`src/rtl/cam_capture_pkg.sv`:
```
// Shared frame-buffer geometry and RGB444 pixel layout, used by the capture
// side and the VGA read side.
package cam_capture_pkg;

  localparam int CAM_IMG_W = 160;
  localparam int CAM_IMG_H = 120;
  localparam int CAM_AW    = 15;

  localparam int RGB444_W  = 12;

  // Buffer word layout: {R[3:0], G[3:0], B[3:0]}
  typedef struct packed {
    logic [3:0] r;
    logic [3:0] g;
    logic [3:0] b;
  } rgb444_t;

endpackage

```
`src/rtl/rgb565_to_rgb444.sv`:
```
// Combinational packer: one RGB565 byte pair (hi byte first) to one RGB444 word.
module rgb565_to_rgb444 (
  input  logic [7:0]  hi,
  input  logic [7:0]  lo,
  output logic [11:0] px
);
  import cam_capture_pkg::*;

  rgb444_t px_s;
  logic    unused_bits;

  // Keep the top 4 bits of each colour channel; G straddles the byte boundary.
  always_comb begin
    px_s.r = hi[7:4];
    px_s.g = {hi[2:0], lo[7]};
    px_s.b = lo[4:1];
  end

  assign px          = px_s;
  assign unused_bits = ^{hi[3], lo[6:5], lo[0]};

endmodule

```
`src/rtl/cam_capture.sv`:
```
// Camera capture stage: samples the OV7670 byte bus, packs RGB565 pairs into
// RGB444 words and writes them linearly into the frame buffer, one frame at a
// time, starting only on a clean vsync falling edge.
//
// state     | meaning
// ----------+---------------------------------------------------------
// IDLE      | capture disabled
// WAIT_VS   | armed, waiting for vsync high->low to start a frame
// LINE_WAIT | inside a frame, between lines (href low)
// BYTE_HI   | expecting the hi byte of the next pixel
// BYTE_LO   | hi byte latched, expecting the lo byte
module cam_capture
  import cam_capture_pkg::*;
#(
  parameter int IMG_W = CAM_IMG_W,
  parameter int IMG_H = CAM_IMG_H,
  parameter int AW    = CAM_AW
) (
  input  logic          clk,
  input  logic          rst,
  input  logic          init,
  input  logic          vsync,
  input  logic          href,
  input  logic [7:0]    px_data,
  output logic [AW-1:0] mem_px_addr,
  output logic [11:0]   mem_px_data,
  output logic          px_wr,
  output logic          frame_done,
  output logic          busy,
  output logic          overflow
);

  localparam logic [2:0] S_IDLE      = 3'd0;
  localparam logic [2:0] S_WAIT_VS   = 3'd1;
  localparam logic [2:0] S_LINE_WAIT = 3'd2;
  localparam logic [2:0] S_BYTE_HI   = 3'd3;
  localparam logic [2:0] S_BYTE_LO   = 3'd4;

  // One extra bit so a full buffer (count == 2^AW) is representable.
  localparam logic [AW:0] PX_MAX = (AW+1)'(IMG_W * IMG_H);
  localparam logic [AW:0] CNT_ONE = (AW+1)'(1);

  logic [2:0]    state_q, state_d;
  logic          vs_prev_q, vs_prev_d;
  logic [AW:0]   cnt_q, cnt_d;
  logic [7:0]    hi_q, hi_d;
  logic [AW-1:0] addr_q, addr_d;
  logic [11:0]   data_q, data_d;
  logic          wr_q, wr_d;
  logic          fd_q, fd_d;
  logic          ovf_q, ovf_d;

  logic          vs_fall, vs_rise;
  logic [11:0]   px_packed;

  rgb565_to_rgb444 u_pack (
    .hi (hi_q),
    .lo (px_data),
    .px (px_packed)
  );

  assign vs_fall = vs_prev_q & ~vsync;
  assign vs_rise = ~vs_prev_q & vsync;

  // Frame sequencing, byte pairing and buffer address generation.
  always_comb begin
    state_d   = state_q;
    vs_prev_d = vsync;
    cnt_d     = cnt_q;
    hi_d      = hi_q;
    addr_d    = addr_q;
    data_d    = data_q;
    wr_d      = 1'b0;
    fd_d      = 1'b0;
    ovf_d     = ovf_q;

    case (state_q)
      S_IDLE: begin
        if (init) state_d = S_WAIT_VS;
      end
      S_WAIT_VS: begin
        if (vs_fall) begin
          state_d = S_LINE_WAIT;
          cnt_d   = '0;
        end
      end
      S_LINE_WAIT, S_BYTE_HI: begin
        if (vs_rise) begin
          fd_d    = 1'b1;
          state_d = init ? S_WAIT_VS : S_IDLE;
        end else if (href) begin
          hi_d    = px_data;
          state_d = S_BYTE_LO;
        end else begin
          state_d = S_LINE_WAIT;
        end
      end
      S_BYTE_LO: begin
        if (vs_rise) begin
          fd_d    = 1'b1;
          state_d = init ? S_WAIT_VS : S_IDLE;
        end else if (href) begin
          // A full buffer holds the counter so later pixels cannot wrap onto
          // the start of the frame.
          if (cnt_q == PX_MAX) begin
            ovf_d = 1'b1;
          end else begin
            wr_d   = 1'b1;
            addr_d = cnt_q[AW-1:0];
            data_d = px_packed;
            cnt_d  = cnt_q + CNT_ONE;
          end
          state_d = S_BYTE_HI;
        end else begin
          // Odd byte count on this line: the half pixel is dropped.
          state_d = S_LINE_WAIT;
        end
      end
      default: state_d = S_IDLE;
    endcase
  end

  // State and output registers.
  always_ff @(posedge clk) begin
    if (rst) begin
      state_q   <= S_IDLE;
      vs_prev_q <= 1'b1;
      cnt_q     <= '0;
      hi_q      <= '0;
      addr_q    <= '0;
      data_q    <= '0;
      wr_q      <= 1'b0;
      fd_q      <= 1'b0;
      ovf_q     <= 1'b0;
    end else begin
      state_q   <= state_d;
      vs_prev_q <= vs_prev_d;
      cnt_q     <= cnt_d;
      hi_q      <= hi_d;
      addr_q    <= addr_d;
      data_q    <= data_d;
      wr_q      <= wr_d;
      fd_q      <= fd_d;
      ovf_q     <= ovf_d;
    end
  end

  assign mem_px_addr = addr_q;
  assign mem_px_data = data_q;
  assign px_wr       = wr_q;
  assign frame_done  = fd_q;
  assign overflow    = ovf_q;
  assign busy        = (state_q != S_IDLE);

endmodule

```
`config.mk`:
```
export PLATFORM = asap7
export DESIGN_NAME = cam_capture
export DESIGN_NICKNAME = d
export VERILOG_FILES = /design/src/rtl/cam_capture_pkg.sv /design/src/rtl/rgb565_to_rgb444.sv /design/src/rtl/cam_capture.sv
export SDC_FILE = /design/constraint.sdc
export NUM_CORES = 1
export LEC_CHECK = 0
export ABC_CLOCK_PERIOD_IN_PS = 560
export BUFFER_PORTS_ARGS = -buffer_cell BUFx2_ASAP7_75t_R
export CAP_MARGIN = 20
export CORE_UTILIZATION = 25
export CORNER = WC
export CTS_CLUSTER_SIZE = 14
export DETAILED_ROUTE_END_ITERATION = 16
export PLACE_DENSITY_LB_ADDON = 0.25
export SYNTH_ARGS = -nofsm -noshare
export SYNTH_HDL_FRONTEND = slang
export SYNTH_SLANG_ARGS = --single-unit
export TNS_END_PERCENT = 10
```
`constraint.sdc`:
```
# times in ps, capacitances in fF
create_clock -name clk -period 560 [get_ports clk]
set_input_delay 112 -clock clk [delete_from_list [all_inputs] [get_ports clk]]
set_output_delay 112 -clock clk [all_outputs]
set_load 1 [all_outputs]
```
`asap7_excerpts/config.mk`:
```
# Excerpt of asap7/config.mk
# The design's config.mk overrides what is set with ?=.
export DONT_USE_CELLS          = *x1p*_ASAP7* *xp*_ASAP7*
export DONT_USE_CELLS          += SDF* ICG*
export MIN_ROUTING_LAYER       ?= M2
export MIN_CLK_ROUTING_LAYER   ?= M4
export MAX_ROUTING_LAYER       ?= M7
```
`asap7_excerpts/tech.lef`:
```
# Excerpt of asap7/lef/asap7_tech_1x_201209.lef
LAYER M2
  TYPE ROUTING ;
  DIRECTION HORIZONTAL ;
  WIDTH 0.018 ;
  PITCH 0.045 0.036 ;
END M2
LAYER M3
  TYPE ROUTING ;
  DIRECTION VERTICAL ;
  PITCH 0.036 ;
  WIDTH 0.018 ;
END M3
LAYER M4
  TYPE ROUTING ;
  DIRECTION HORIZONTAL ;
  PITCH 0.048 ;
  WIDTH 0.024 ;
END M4
LAYER M5
  TYPE ROUTING ;
  DIRECTION VERTICAL ;
  PITCH 0.048 ;
  WIDTH 0.024 ;
END M5
LAYER M6
  TYPE ROUTING ;
  DIRECTION HORIZONTAL ;
  PITCH 0.064 ;
  WIDTH 0.032 ;
END M6
LAYER M7
  TYPE ROUTING ;
  DIRECTION VERTICAL ;
  PITCH 0.064 ;
  WIDTH 0.032 ;
  TYPE ROUTING ;
  DIRECTION VERTICAL ;
END M7
# Excerpt of asap7/lef/asap7sc7p5t_28_R_1x_220121a.lef
SITE asap7sc7p5t
  CLASS CORE ;
  SIZE 0.054 BY 0.270 ;
END asap7sc7p5t
```
`asap7_excerpts/setRC.tcl`:
```
# Excerpt of asap7/setRC.tcl
# kohm/um and fF/um, for estimates until the routed wires are extracted.
set_layer_rc -layer M2 -resistance 4.62311E-02 -capacitance 1.84542E-01
set_layer_rc -layer M3 -resistance 3.63251E-02 -capacitance 1.53955E-01
set_layer_rc -layer M4 -resistance 2.03083E-02 -capacitance 1.89434E-01
set_layer_rc -layer M5 -resistance 1.93005E-02 -capacitance 1.71593E-01
set_layer_rc -layer M6 -resistance 1.18619E-02 -capacitance 1.76146E-01
set_layer_rc -layer M7 -resistance 1.25311E-02 -capacitance 1.47030E-01
set_wire_rc -signal -resistance 3.23151E-02 -capacitance 1.73323E-01
set_wire_rc -clock -resistance 5.13971E-02 -capacitance 1.44549E-01
```
`asap7_excerpts/cells.lib`:
```
/* Excerpt of the cell library that the flow read, with its values unchanged. It holds, for a
   selection of cell families, the type with the most instances after synthesis (run 1). Some cells
   of the worst setup path after layout (run 1) are included. Delay tables are given for some arcs
   of that path. Units and nominal conditions, the same in each file, are given once. Other cells,
   attributes and tables are omitted. */
/* asap7/lib/NLDM/asap7sc7p5t_AO_RVT_SS_nldm_211120.lib.gz */
library (asap7sc7p5t_AO_RVT_SS_nldm_211120) {
  delay_model : table_lookup;
  capacitive_load_unit (1,ff);
  leakage_power_unit : "1pW";
  time_unit : "1ps";
  voltage_unit : "1V";
  input_threshold_pct_fall : 50;
  input_threshold_pct_rise : 50;
  nom_temperature : 100;
  nom_voltage : 0.63;
  output_threshold_pct_fall : 50;
  output_threshold_pct_rise : 50;
  slew_lower_threshold_pct_fall : 10;
  slew_lower_threshold_pct_rise : 10;
  slew_upper_threshold_pct_fall : 90;
  slew_upper_threshold_pct_rise : 90;
  operating_conditions (PVT_0P63V_100C) {
    process : 1;
    temperature : 100;
    voltage : 0.63;
  }
  lu_table_template (delay_template_7x7_x1) {
    variable_1 : input_net_transition;
    variable_2 : total_output_net_capacitance;
  }
  cell (AO21x1_ASAP7_75t_R) {
    area : 0.08748;
    pin (Y) {
      direction : output;
      function : "(A1 * A2) + (B)";
      timing () {
        related_pin : "A2";
        timing_sense : positive_unate;
        timing_type : combinational;
        cell_fall (delay_template_7x7_x1) {
          index_1 ("5, 10, 20, 40, 80, 160, 320");
          index_2 ("0.72, 1.44, 2.88, 5.76, 11.52, 23.04, 46.08");
          values ( \
            "28.6796, 33.2512, 41.1163, 55.5401, 83.5719, 139.281, 250.574", \
            "29.8134, 34.3991, 42.2846, 56.7174, 84.7505, 140.468, 251.76", \
            "32.7014, 37.2763, 45.1823, 59.6192, 87.6683, 143.397, 254.684", \
            "38.4522, 42.9665, 50.8931, 65.2625, 93.3159, 149.058, 260.358", \
            "46.2973, 51.1757, 59.4184, 74.1947, 102.324, 158.032, 269.329", \
            "57.0604, 62.2124, 70.5925, 85.4702, 114.114, 170.025, 281.293", \
            "71.4606, 76.9944, 85.8811, 101.054, 129.435, 185.429, 296.743" \
          );
        }
      }
    }
    pin (A1) {
      direction : input;
      capacitance : 0.514506;
    }
    pin (A2) {
      direction : input;
      capacitance : 0.528252;
    }
    pin (B) {
      direction : input;
      capacitance : 0.529141;
    }
  }
}
/* asap7/lib/NLDM/asap7sc7p5t_INVBUF_RVT_SS_nldm_220122.lib.gz */
library (asap7sc7p5t_INVBUF_RVT_SS_nldm_211120) {
  cell (BUFx2_ASAP7_75t_R) {
    area : 0.0729;
    leakage_power () {
      value : 1885.9;
    }
    pin (Y) {
      direction : output;
      function : "A";
    }
    pin (A) {
      direction : input;
      capacitance : 0.5065;
    }
  }
  cell (INVx1_ASAP7_75t_R) {
    area : 0.04374;
    leakage_power () {
      value : 707.158;
    }
    pin (Y) {
      direction : output;
      function : "!A";
    }
    pin (A) {
      direction : input;
      capacitance : 0.578766;
    }
  }
}
/* asap7/lib/NLDM/asap7sc7p5t_SEQ_RVT_SS_nldm_220123.lib */
library (asap7sc7p5t_SEQ_RVT_SS_nldm_220123) {
  lu_table_template (delay_template_7x7) {
    variable_1 : input_net_transition;
    variable_2 : total_output_net_capacitance;
  }
  cell (DFFHQNx1_ASAP7_75t_R) {
    area : 0.2916;
    leakage_power () {
      value : 3148.24;
    }
    pin (QN) {
      direction : output;
      function : "IQN";
      timing () {
        related_pin : "CLK";
        timing_sense : non_unate;
        timing_type : rising_edge;
        cell_fall (delay_template_7x7) {
          index_1 ("5, 10, 20, 40, 80, 160, 320");
          index_2 ("0.72, 1.44, 2.88, 5.76, 11.52, 23.04, 46.08");
          values ( \
            "68.9433, 77.2515, 90.3294, 109.369, 140.568, 197.644, 309.42", \
            "70.7562, 79.0601, 92.1511, 111.196, 142.39, 199.458, 311.233", \
            "74.375, 82.6789, 95.7604, 114.813, 145.952, 203.077, 314.854", \
            "81.2066, 89.5065, 102.591, 121.647, 152.842, 209.916, 321.694", \
            "91.8459, 100.137, 113.216, 132.27, 163.476, 220.554, 332.333", \
            "106.723, 115.02, 128.135, 147.19, 178.431, 235.508, 347.295", \
            "127.73, 135.986, 149.019, 168.13, 199.333, 256.593, 368.331" \
          );
        }
      }
    }
    pin (CLK) {
      direction : input;
      capacitance : 0.446638;
    }
    pin (D) {
      direction : input;
      capacitance : 0.524726;
    }
    ff (IQN,IQNN) {
      clocked_on : "CLK";
      next_state : "!D";
    }
  }
}
/* asap7/lib/NLDM/asap7sc7p5t_SIMPLE_RVT_SS_nldm_211120.lib.gz */
library (asap7sc7p5t_SIMPLE_RVT_SS_nldm_211120) {
  lu_table_template (delay_template_7x7_x1) {
    variable_1 : input_net_transition;
    variable_2 : total_output_net_capacitance;
  }
  cell (OR4x1_ASAP7_75t_R) {
    area : 0.10206;
    pin (Y) {
      direction : output;
      function : "(A) + (B) + (C) + (D)";
      timing () {
        related_pin : "C";
        timing_sense : positive_unate;
        timing_type : combinational;
        cell_fall (delay_template_7x7_x1) {
          index_1 ("5, 10, 20, 40, 80, 160, 320");
          index_2 ("0.72, 1.44, 2.88, 5.76, 11.52, 23.04, 46.08");
          values ( \
            "55.8305, 62.1563, 72.2673, 88.9718, 118.536, 174.891, 286.385", \
            "56.8317, 63.1459, 73.2411, 89.9646, 119.531, 175.885, 287.384", \
            "58.7006, 65.0076, 75.1061, 91.827, 121.428, 177.756, 289.253", \
            "62.1578, 68.4598, 78.5703, 95.2756, 124.853, 181.19, 292.716", \
            "68.5641, 74.97, 85.1382, 101.969, 131.607, 187.915, 299.43", \
            "77.4539, 84.1589, 94.863, 112.248, 142.525, 199.155, 310.546", \
            "92.0786, 99.2649, 110.555, 128.498, 159.276, 216.44, 328.729" \
          );
        }
      }
    }
    pin (A) {
      direction : input;
      capacitance : 0.553988;
    }
    pin (B) {
      direction : input;
      capacitance : 0.50988;
    }
    pin (C) {
      direction : input;
      capacitance : 0.505853;
    }
    pin (D) {
      direction : input;
      capacitance : 0.524946;
    }
  }
}
```
# The excerpt's cells in the synthesized netlist (run 1)
[synth_cells_by_type]
columns = ["lib_cell", "count", "total_area_um2"]
rows = [
  ["DFFHQNx1", 57, 16.621],
  ["BUFx2", 56, 4.082],
  ["INVx1", 46, 2.012],
  ["AO21x1", 14, 1.225],
  ["OR4x1", 2, 0.204],
  ["types not in the excerpt (22)", 160, 16.402],
  ["all cells", 335, 40.547],
]

# Worst setup path after layout (run 1), arc by arc
# Loads are pin plus wire capacitance. Wire resistance can move a delay away from a plain table lookup.
[layout_launch]
path_type = "register to register"
launch_clk_at_ps = 87.2
[layout_path_arcs]
columns = ["lib_cell", "arc", "edges", "wire_delay_in_ps", "input_slew_ps", "fanout", "output_load_fF", "arc_delay_ps"]
rows = [
  ["DFFHQNx1", "CLK -> QN", "rise -> fall", 0.0, 27.6, 5, 3.30, 101.0],
  ["OR5x2", "C -> Y", "fall -> fall", 0.2, 59.6, 5, 4.08, 106.0],
  ["OR4x2", "D -> Y", "fall -> fall", 0.3, 48.7, 5, 3.38, 87.0],
  ["OR4x1", "C -> Y", "fall -> fall", 0.4, 39.0, 2, 1.17, 65.9],
  ["OR3x1", "C -> Y", "fall -> fall", 0.1, 27.9, 3, 2.10, 57.3],
  ["AO21x1", "A2 -> Y", "fall -> fall", 0.1, 34.8, 1, 0.50, 35.6],
  ["OA211x2", "A2 -> Y", "fall -> fall", 0.0, 15.5, 1, 0.59, 47.7],
]
[layout_capture]
t_arrival_ps = 589.0
required_time_ps = 642.6
path_slack_ps = 53.6

==> impl_results.md, run 1 <==
* Status: complete, no violations
* Wirelength per Cell at 1.794 µm
* Hold Fails Final Rpt at 0
* Setup bufs post-CTS at 0
* Distinct cells, synth at 27
* Most common cell in the synthesized netlist: DFFHQNx1
* CTS Buf Count at 9
* Critical Path RT at approximately 640 ps
* Crit Reg-Reg Endpoint: cnt_q[15]
* Final worst clock skew at approximately 5.6 ps
* Worst-case reg-to-reg path depth at 6
* Clk slew on worst S/H paths at approximately 28 ps
* Slew Limit Fails at 0
* Ant diodes at 0
* Port buffer count at 43
* R2r startpoint: cnt_q[4]
* Hold depth at 2
* Die height at about 15 µm
* Core area at around 160 µm²
* Max Freq at a little under 2 GHz
* Max cap viols at 0
* Synthesized cell area at 40.55 µm²
* Worst VDD drop at a little under 0.9 mV
* Synth top area cells: DFFHQNx1 41%, OA211x2 11%, BUFx2 10%
* Later-pin clock latency in the skew report at around 90 ps
* Syn Nets at approximately 350
* Pwr/cell area at just over 4000 nW/µm²
* Largest net degree at the start of global routing at 45
* Gp weighted congestion at about 0.53
* Setup crit end kind: register
* Yosys reg bits at 57
* Vias at 2752
* DIE WIDTH at ~15 µm
* Number of synthesis warnings at 1
* Synth area leader: DFFHQNx1
* Global route total overflow at 0
* Fillers at roughly 740
* IO Pins at 44
* Starting Density at 0.2573
* Fraction of layout cells with a size suffix above 1 at 0.3954
* Reg2reg setup slack at 54 ps
* Area of placed instances at 43.03 µm²
* Clk sink count at 57
* Dpl ws at ~59 ps
* Synth top cells by count: 57 x DFFHQNx1, 56 x BUFx2, 46 x INVx1
* Critical Path AT at 589 ps
* CTS max path bufs at 2
* DPL Wire Length at 556.4 µm
* Final instance area at between 40 and 50 µm²
* Worst Hold End: cnt_q[5]
* Most common flop cell mapped by yosys: DFFHQNx1
* Fin nets at roughly 360
* CTS Root Cell: BUFx4
* RSZ-0062 raised after global routing: false
* DRT Pass-1 Iters at 3
* CP Class: register to register
* Setup TNS at 0 ps
* Post-cts sizing count at 0
* Die Area at about 220 µm²
* First-pass GRT wire length at approximately 1200 µm
* Slew HR at 0.4281
* Post-synthesis average cell area at 0.1210 µm²
* GRT Util Overall at 0.04665
* Asr flop ratio synth at 0
* 1st-iter DRT viols at 92
* CTS tree: built
* Vias in the first global route at approximately 2500
* Hold_ws at between 60 and 70 ps
* Post-Route WL at between 700 and 800 µm
* Crit-path max FO at 5
* Final min period at a little over 500 ps
* Startpoint Class: register
* Yosys top cell area share at 0.4099
* Syn Inst Count at between 300 and 400
* Final period utilization at 0.9043
* Final setup fails at 0
* Min setup slack post-route at 53.57 ps
* H-tree Lvls at 3
* Lkg Pwr at approximately 610 nW
* Area grow syn2layout at 10.28%
* Worst slew pin tran at ~180 ps
* Drt drc at 0
* Hold crit path type: primary input to register
* Min-delay src: rst
* DR vias/cell at 6.240
* Remaining antenna violation count at 0
* Number of cell rows at 46
* Seq/Total Area, Yosys at 0.4099
* # hold bufs at CTS at 0
==> cell type report <==
cell class | instances | area, µm² | share of cell area
Multi-Input combinational cell | 174 | 17.60 | 0.3935
Tap cell | 92 | 2.683 | 0.05999
Inverter | 46 | 2.027 | 0.04532
Clock buffer | 15 | 1.618 | 0.03619
Clock inverter | 1 | 0.07290 | 0.001630
Sequential cell | 57 | 16.62 | 0.3717
Timing Repair Buffer | 56 | 4.097 | 0.09162
==> kinds of logic (layout without fill, tap and decap cells) <==
| group | after synthesis | in the layout | synth area share |
|---|---|---|---|
| flops | 57 | 57 | 0.4099 |
| buf+inv | 104 | 118 | 0.1561 |
| simple gates | 92 | 92 | 0.2100 |
| compound gates | 82 | 82 | 0.2240 |
==> power breakdown <==
part	internal (W)	switching (W)	total, W
clock network	0.0000391	0.0000335	0.0000726
logic	0.00000601	0.00000632	0.0000128
registers	0.0000968	0.00000110	0.0000981
==> stage by stage <==
step | total power (W) | utilization | cells
6_report | 0.0001835 | 0.2837 | 441
5_1_grt | 0.0001892 | 0.2837 | 441
4_1_cts | 0.0001854 | 0.2837 | 441
3_5_place_dp | 0.0001145 | 0.2730 | 425
3_3_place_gp | 0.0001145 | 0.2730 | 425
2_1_floorplan | 0.0001124 | - | 335
==> flip-flops by register name (all words and copies together) (netlist names) <==
register / count
mem_px_data: 12
cnt_q: 16
vs_prev_q: 1
hi_q: 7
px_wr: 1
overflow: 1
mem_px_addr: 15
frame_done: 1
state_q: 3
==> placed cells by master (no fill, tap or decap) <==
cell / netlist / layout
OR5x2: 1 / 1
AND4x1: 8 / 8
INVx2: 0 / 1
OA21x2: 11 / 11
AO33x2: 1 / 1
NOR2x1: 5 / 5
BUFx2: 56 / 57
AO32x1: 3 / 3
INVx3: 0 / 1
BUFx4f: 0 / 3
BUFx3: 1 / 1
DFFHQNx1: 57 / 57
OAI21x1: 10 / 10
OR3x1: 26 / 26
OR2x2: 4 / 4
AND2x4: 1 / 1
OA211x2: 39 / 39
AND4x2: 1 / 1
OR4x2: 1 / 1
OR4x1: 2 / 2
AND3x1: 8 / 8
AO21x1: 14 / 14
NAND2x1: 25 / 25
AOI21x1: 3 / 3
AOI211x1: 1 / 1
INVx1: 46 / 45
AND5x1: 3 / 3
BUFx4: 0 / 9
NAND3x1: 1 / 1
BUFx10: 0 / 1
AND2x2: 6 / 6
==> critical path, cell delays in order, from the launching register on <==
cell      delay (ps)
DFFHQNx1         101
OR5x2            106
OR4x2             87
OR4x1             66
OR3x1             57
AO21x1            36
OA211x2           48
==> routing by layer <==
| metal | wire [µm] | track usage |
|---|---|---|
| M2 | 346 | 0.1080 |
| M3 | 346 | 0.07911 |
| M4 | 59 | 0.01742 |
| M5 | 39 | 0.02664 |
| M6 | 0 | 0 |
| M7 | 0 | 0 |
==> worst max-delay path by stage <==
stage / from / endpoint / slack (ps) / depth (start not counted)
after floorplan: cnt_q[0] / cnt_q[15] / 13 / 7
after global placement: cnt_q[4] / cnt_q[15] / 63 / 6
after detailed placement: cnt_q[4] / cnt_q[15] / 59 / 6
after CTS: cnt_q[4] / cnt_q[15] / 55 / 6
after global routing: cnt_q[4] / cnt_q[15] / 44 / 6
final: cnt_q[4] / cnt_q[15] / 54 / 6
(Power assumes the default switching activity.)
==> run 2, diff against run 1 <==
--- a/config.mk
+++ b/config.mk
@@ -5,7 +5,7 @@
 export SDC_FILE = /design/constraint.sdc
 export NUM_CORES = 1
 export LEC_CHECK = 0
-export ABC_CLOCK_PERIOD_IN_PS = 560
+export ABC_CLOCK_PERIOD_IN_PS = 510
 export BUFFER_PORTS_ARGS = -buffer_cell BUFx2_ASAP7_75t_R
 export CAP_MARGIN = 20
 export CORE_UTILIZATION = 25
==> constraint.sdc (replaced) <==
# times in ps, capacitances in fF
create_clock -name clk -period 510 [get_ports clk]
set_input_delay 102 -clock clk [delete_from_list [all_inputs] [get_ports clk]]
set_output_delay 102 -clock clk [all_outputs]
set_load 1 [all_outputs]
==> run 2 against run 1 <==
Core utilization about the same. Final cell count up 0.45%. Final area about the same. Global-route usage up 0.092 points. Worst setup slack worse by 29 ps. Non-clock buffer count up 4. Die area unchanged. Largest cell class unchanged. Critical path type unchanged. Total power up 4.3%. Clock-buffer cell count down 1. Via count up 1.9%. Clock power down 4.1%.
==> impl_results.md, run 2 (same netlist as run 1, synthesis figures left out) <==
* Setup bufs post-CTS at 0 (unchanged)
* Number of cell rows at 46 (unchanged)
* Global route total overflow at 0 (unchanged)
* Remaining antenna violation count at 0 (unchanged)
* DR vias/cell at 6.332 (+1.5%)
* DRT Pass-1 Iters at 4 (+1)
* CP Launch Point: cnt_q[4]
* Fin nets at 361 (+1.1%)
* Sequential share of power at 0.563 (+0.028)
* Crit-path max FO at 5 (unchanged)
* Final worst clock skew at 5.229 ps (-0.3368 ps)
* Later-pin clock latency in the skew report at 88 ps (about the same)
* Clock share of power at 0.364 (-0.032)
* R2r startpoint: cnt_q[4]
* Fillers at 785 (+6.5%)
* CTS Root Cell: BUFx4
* Gp weighted congestion at 0.5589 (+5.8%)
* Status: complete, no violations
* Wirelength per Cell at 1.815 µm (+1.2%)
* Worst slew pin tran at 182.3 ps (-0.6669 ps)
* Max reg flops at 16 (unchanged)
* Setup crit end kind: register
* Final setup fails at 0 (unchanged)
* Vias at 2805 (+1.9%)
* Fraction of layout cells with a size suffix above 1 at 0.3989 (+0.003445)
* GRT Util Overall at 0.04757 (+0.0009154)
* Max Freq at 2.059 GHz (+4.3%)
* Lkg Pwr at 604.5 nW (-0.20%)
* Register Area at 16.62 µm² (unchanged)
* 1st-iter DRT viols at 72 (-22%)
* DIE WIDTH at 14.74 µm (unchanged)
* Comb pwr share at 0.074 (+0.004)
* # hold bufs at CTS at 0 (unchanged)
* Die Area at 217.1 µm² (unchanged)
* Slew Limit Fails at 0 (unchanged)
* Final period utilization at 0.9522 (+0.04785)
* Psw at 0.00004302 W (+5.3%)
* Post-Route WL at 804 µm (+1.6%)
* Post-cts sizing count at 0 (unchanged)
* CP max stage cell: DFFHQNx1
* Min-delay src: rst
* Net Sw Frac at 0.2248 (+0.002029)
* Core area at 157.6 µm² (unchanged)
* Hold Fails Final Rpt at 0 (unchanged)
* Max cap viols at 0 (unchanged)
* Starting Density at 0.2573 (unchanged)
* Largest net degree at the start of global routing at 45 (unchanged)
* Slowest stage delay, CP at 102 ps (-4 ps)
* Worst VDD drop at 0.7555 mV (-14%)
* Slew HR at 0.4302 (+0.002084)
* Final non-filler cell total at 443 (+0.45%)
* Commonest non-fill, non-tap cell in the layout: BUFx2
* Startpoint Class: register
* Clk slew on worst S/H paths at 27 ps (about the same)
* Critical Path AT at 568 ps (-21 ps)
* Placed cells at 429 (+0.94%)
* Most flop-heavy register: cnt_q
* CTS tree: built
* H-tree Lvls at 3 (unchanged)
* CTS max path bufs at 2 (unchanged)
* Hold crit path type: primary input to register
* CP Class: register to register
* Final min period at 485.6 ps (-20.81 ps)
* Crit-path cells: OR5x2 > OR4x2 > OR4x1 > OR3x1 > AO21x1 > OA211x2
* Clk sink count at 57 (unchanged)
* Hold_ws at 53.80 ps (-8.922 ps)
* Area grow syn2layout at 10.18% (about the same)
* Multi-input logic area at 17.60 µm² (unchanged)
* DPL Wire Length at 561.3 µm (+0.88%)
* Port buffer count at 43 (unchanged)
* CTS Buf Count at 9 (unchanged)
* Cell Int Power at 0.0001477 W (+4.1%)
* Drt drc at 0 (unchanged)
* Commonest non-fill, non-tap cells in the layout: 63 x BUFx2, 57 x DFFHQNx1, 45 x INVx1
* RSZ-0062 raised after global routing: false
* First-pass GRT wire length at 1263 µm (+2.0%)
* Die height at 14.74 µm (unchanged)
* Ant diodes at 0 (unchanged)
* Critical Path RT at 592 ps (-50 ps)
* Vias in the first global route at 2526 (-0.36%)
* Pwr/cell area at 4284 nW/µm² (+4.4%)
* IO Pins at 44 (unchanged)
-- run 2: cell types whose count changed in the layout (fill, tap and decap cells not counted) --
cell,change
BUFx2,+6
BUFx10,-1
BUFx3,-1
BUFx4f,-1
INVx3,-1
-- run 2: worst max-delay path: cells and delay by family (launching register included) --
| kind | cells | cell delay [ps] |
|---|---|---|
| simple gates | 4 | 295 |
| flops | 1 | 102 |
| compound gates | 2 | 83 |
-- run 2: layout make-up --
type                    count  area share
clock buffers              14     0.03068
inverters                  46     0.04537
flip-flops and latches     57      0.3721
multi-input cells         174      0.3939
well taps                  92     0.06005
repair buffers             60     0.09791
-- run 2: per-stage QoR --
| stage | TNS, ps | worst slack (ps) | utilization | total power (W) | area, µm² |
|---|---|---|---|---|---|
| finish | 0 | 24.38 | 0.2834 | 0.0001914 | 44.67 |
| global route | 0 | 15.56 | 0.2834 | 0.0001974 | 44.67 |
| CTS | 0 | 28.81 | 0.2834 | 0.0001938 | 44.67 |
| detailed placement | 0 | 31.69 | 0.2747 | 0.0001258 | 43.30 |
| global placement | 0 | 35.72 | 0.2747 | 0.0001258 | 43.30 |
| floorplan | -26.68 | -26.68 | - | 0.0001233 | 40.55 |
-- run 2: power groups by stage --
stage | clock [W] | combinational, W | sequential (W)
after global placement | 0 | 0.0000142 | 0.000112
after floorplan | 0 | 0.0000119 | 0.000111
after detailed placement | 0 | 0.0000142 | 0.000112
final | 0.0000696 | 0.0000141 | 0.000108
after global routing | 0.0000748 | 0.0000150 | 0.000108
after CTS | 0.0000719 | 0.0000143 | 0.000108
-- run 2: layer usage --
metal  track usage  part of all wire  wire length [µm]  vias up
M4         0.01464             0.058                47       39
M6               0                 0                 0        0
M2          0.1133              0.46               371     1511
M5         0.02587             0.045                36        0
M3         0.08139              0.43               348      125
M7               0                 0                 0        -
M1               -                 -                 -     1130
-- run 2: final timing paths --
kind,endpoint,slack (ps),cells after the start
worst max register to register,cnt_q[15],24,6
worst min register to register,mem_px_data[11],114,2
worst min-delay path,cnt_q[5],54,2
worst max-delay path,cnt_q[15],24,6
==> run 3, diff against run 2 <==
--- a/config.mk
+++ b/config.mk
@@ -12,6 +12,7 @@
 export CORNER = WC
 export CTS_CLUSTER_SIZE = 14
 export DETAILED_ROUTE_END_ITERATION = 16
+export MAX_ROUTING_LAYER = M5
 export PLACE_DENSITY_LB_ADDON = 0.25
 export SYNTH_ARGS = -nofsm -noshare
 export SYNTH_HDL_FRONTEND = slang
==> run 3 against run 2 <==
Worst hold slack got worse by 4.1 ps. Maximum frequency increased by 0.15%. Sequential share of layout area decreased by 0.33 points. Flip-flop and latch count unchanged. Global-route usage increased by 1.4 points. Final cell count increased by 0.45%. Combinational power about the same. Highest routed layer unchanged. Critical path depth unchanged.
==> impl_results.md, run 3 (same netlist as run 1, synthesis figures left out) <==
* Fraction of layout cells with a size suffix above 1 at 0.4023 (+0.003406)
* Drt drc at 0 (unchanged)
* Post-Route WL at 809 µm (+0.62%)
* Wirelength per Cell at 1.818 µm (+0.17%)
* Max cap viols at 0 (unchanged)
* Area of placed instances at 43.30 µm² (unchanged)
* M4 usage at 0.02094 (+0.006300)
* Number of cell rows at 46 (unchanged)
* Commonest non-fill, non-tap cell in the layout: BUFx2
* Worst VDD drop at 1.078 mV (+43%)
* Dpl ws at 32.27 ps (+0.5763 ps)
* Final non-filler cell total at 445 (+0.45%)
* Final period utilization at 0.9508 (-0.001422)
* IO Pins at 44 (unchanged)
* Placed cells at 429 (unchanged)
* DRT Pass-1 Iters at 3 (-1)
* Vias in the first global route at 2544 (+0.71%)
* Die Area at 217.1 µm² (unchanged)
* GRT Util Overall at 0.06186 (+0.01429)
* Startpoint Class: register
* M2 Usage GRT at 0.1070 (-0.006230)
* H-tree Lvls at 3 (unchanged)
* Fin nets at 361 (unchanged)
* Die height at 14.74 µm (unchanged)
* Gp weighted congestion at 0.5643 (+0.97%)
* Slew Limit Fails at 0 (unchanged)
* Post-cts sizing count at 0 (unchanged)
* Status: complete, no violations
* Vias at 2787 (-0.64%)
* Routing usage on M3 at 0.08482 (+0.003427)
* Setup bufs post-CTS at 0 (unchanged)
* Lkg Pwr at 613.1 nW (+1.4%)
* Final worst clock skew at 6.379 ps (+1.149 ps)
* CP Class: register to register
* CTS max path bufs at 2 (unchanged)
* RSZ-0062 raised after global routing: false
* Commonest non-fill, non-tap cells in the layout: 61 x BUFx2, 57 x DFFHQNx1, 45 x INVx1
* Largest net degree at the start of global routing at 45 (unchanged)
* Clk slew on worst S/H paths at 30 ps (+3 ps)
* DR vias/cell at 6.263 (-1.1%)
* Hold crit path type: primary input to register
* Worst slew pin tran at 180.8 ps (-1.501 ps)
* Pwr/cell area at 4561 nW/µm² (+6.5%)
* Busiest grt layer: M2
* Remaining antenna violation count at 0 (unchanged)
* Ant diodes at 0 (unchanged)
* Max reg flops at 16 (unchanged)
* Total power at 0.0002056 W (+7.4%)
* Core area at 157.6 µm² (unchanged)
* Area grow syn2layout at 11.15%
* Later-pin clock latency in the skew report at 91 ps (+2 ps)
* Crit-path max FO at 5 (unchanged)
* Most flop-heavy register: cnt_q
* Critical Path AT at 571 ps (+3 ps)
* Max Freq at 2.062 GHz (+0.15%)
* Clk sink count at 57 (unchanged)
* CTS Buf Count at 9 (unchanged)
* Port buffer count at 43 (unchanged)
* First-pass GRT wire length at 1276 µm (+1.0%)
* Setup TNS at 0 ps (unchanged)
* Slew HR at 0.4349 (+0.004689)
* CTS tree: built
* DPL Wire Length at 560.4 µm (-0.16%)
* Critical Path RT at 596 ps (+4 ps)
* CTS Root Cell: BUFx4
* Final min period at 484.9 ps (-0.7253 ps)
* Global route total overflow at 0 (unchanged)
* Final setup fails at 0 (unchanged)
* DIE WIDTH at 14.74 µm (unchanged)
* Min setup slack post-route at 25.11 ps (+0.7253 ps)
* Hold Fails Final Rpt at 0 (unchanged)
* # hold bufs at CTS at 0 (unchanged)
* 1st-iter DRT viols at 54 (-25%)
* Starting Density at 0.2573 (unchanged)
* Setup crit end kind: register
* Final instance area at 45.07 µm² (+0.88%)
## run 3: cell types whose count changed in the layout (fill, tap and decap cells not counted)
| cell | previous run | this run |
|---|---|---|
| BUFx10 | 0 | 2 |
| BUFx2 | 63 | 61 |
| INVx3 | 0 | 2 |
| BUFx4f | 2 | 1 |
| INVx5 | 0 | 1 |
## run 3: critical path: stages, from the launching register on
cell,delay [ps]
DFFHQNx1,103
OR5x2,92
OR4x2,79
OR4x1,68
OR3x1,55
AO21x1,36
OA211x2,48
## run 3: cell type report
type | instances | area [µm²]
Sequential cell | 57 | 16.62
Fill cell | 773 | 112.5
Timing Repair Buffer | 60 | 4.374
Inverter | 46 | 2.027
Tap cell | 92 | 2.683
Multi-Input combinational cell | 174 | 17.60
Clock inverter | 3 | 0.2479
Clock buffer | 13 | 1.516
## run 3: path summary, 6_finish.rpt
path                        start         endpoint  slack, ps  cells after the start
setup / recovery         cnt_q[4]        cnt_q[15]         25                      6
hold / removal                rst         cnt_q[5]         50                      2
setup reg to reg         cnt_q[4]        cnt_q[15]         25                      6
hold reg to reg   mem_px_addr[10]  mem_px_addr[10]        114                      2
## run 3: through the flow
stage	hold WS [ps]	util
6_report	49.71	0.2859
3_3_place_gp	113.6	0.2747
3_5_place_dp	113.5	0.2747
5_1_grt	46.41	0.2859
2_1_floorplan	108.7	-
4_1_cts	49.59	0.2859
## run 3: where the power goes
part           internal, W  total [W]  switching, W  leakage (nW)
clock network    0.0000440  0.0000839     0.0000398          30.1
registers         0.000106   0.000108    0.00000114           144
logic           0.00000666  0.0000142    0.00000708           439
total             0.000157   0.000206     0.0000480           613
## run 3: routing by layer
layer  vias up  wire length (µm)
M1        1132                 -
M2        1485               347
M3         134               363
M4          36                60
M5           0                38
M6           0                 0
M7           -                 0
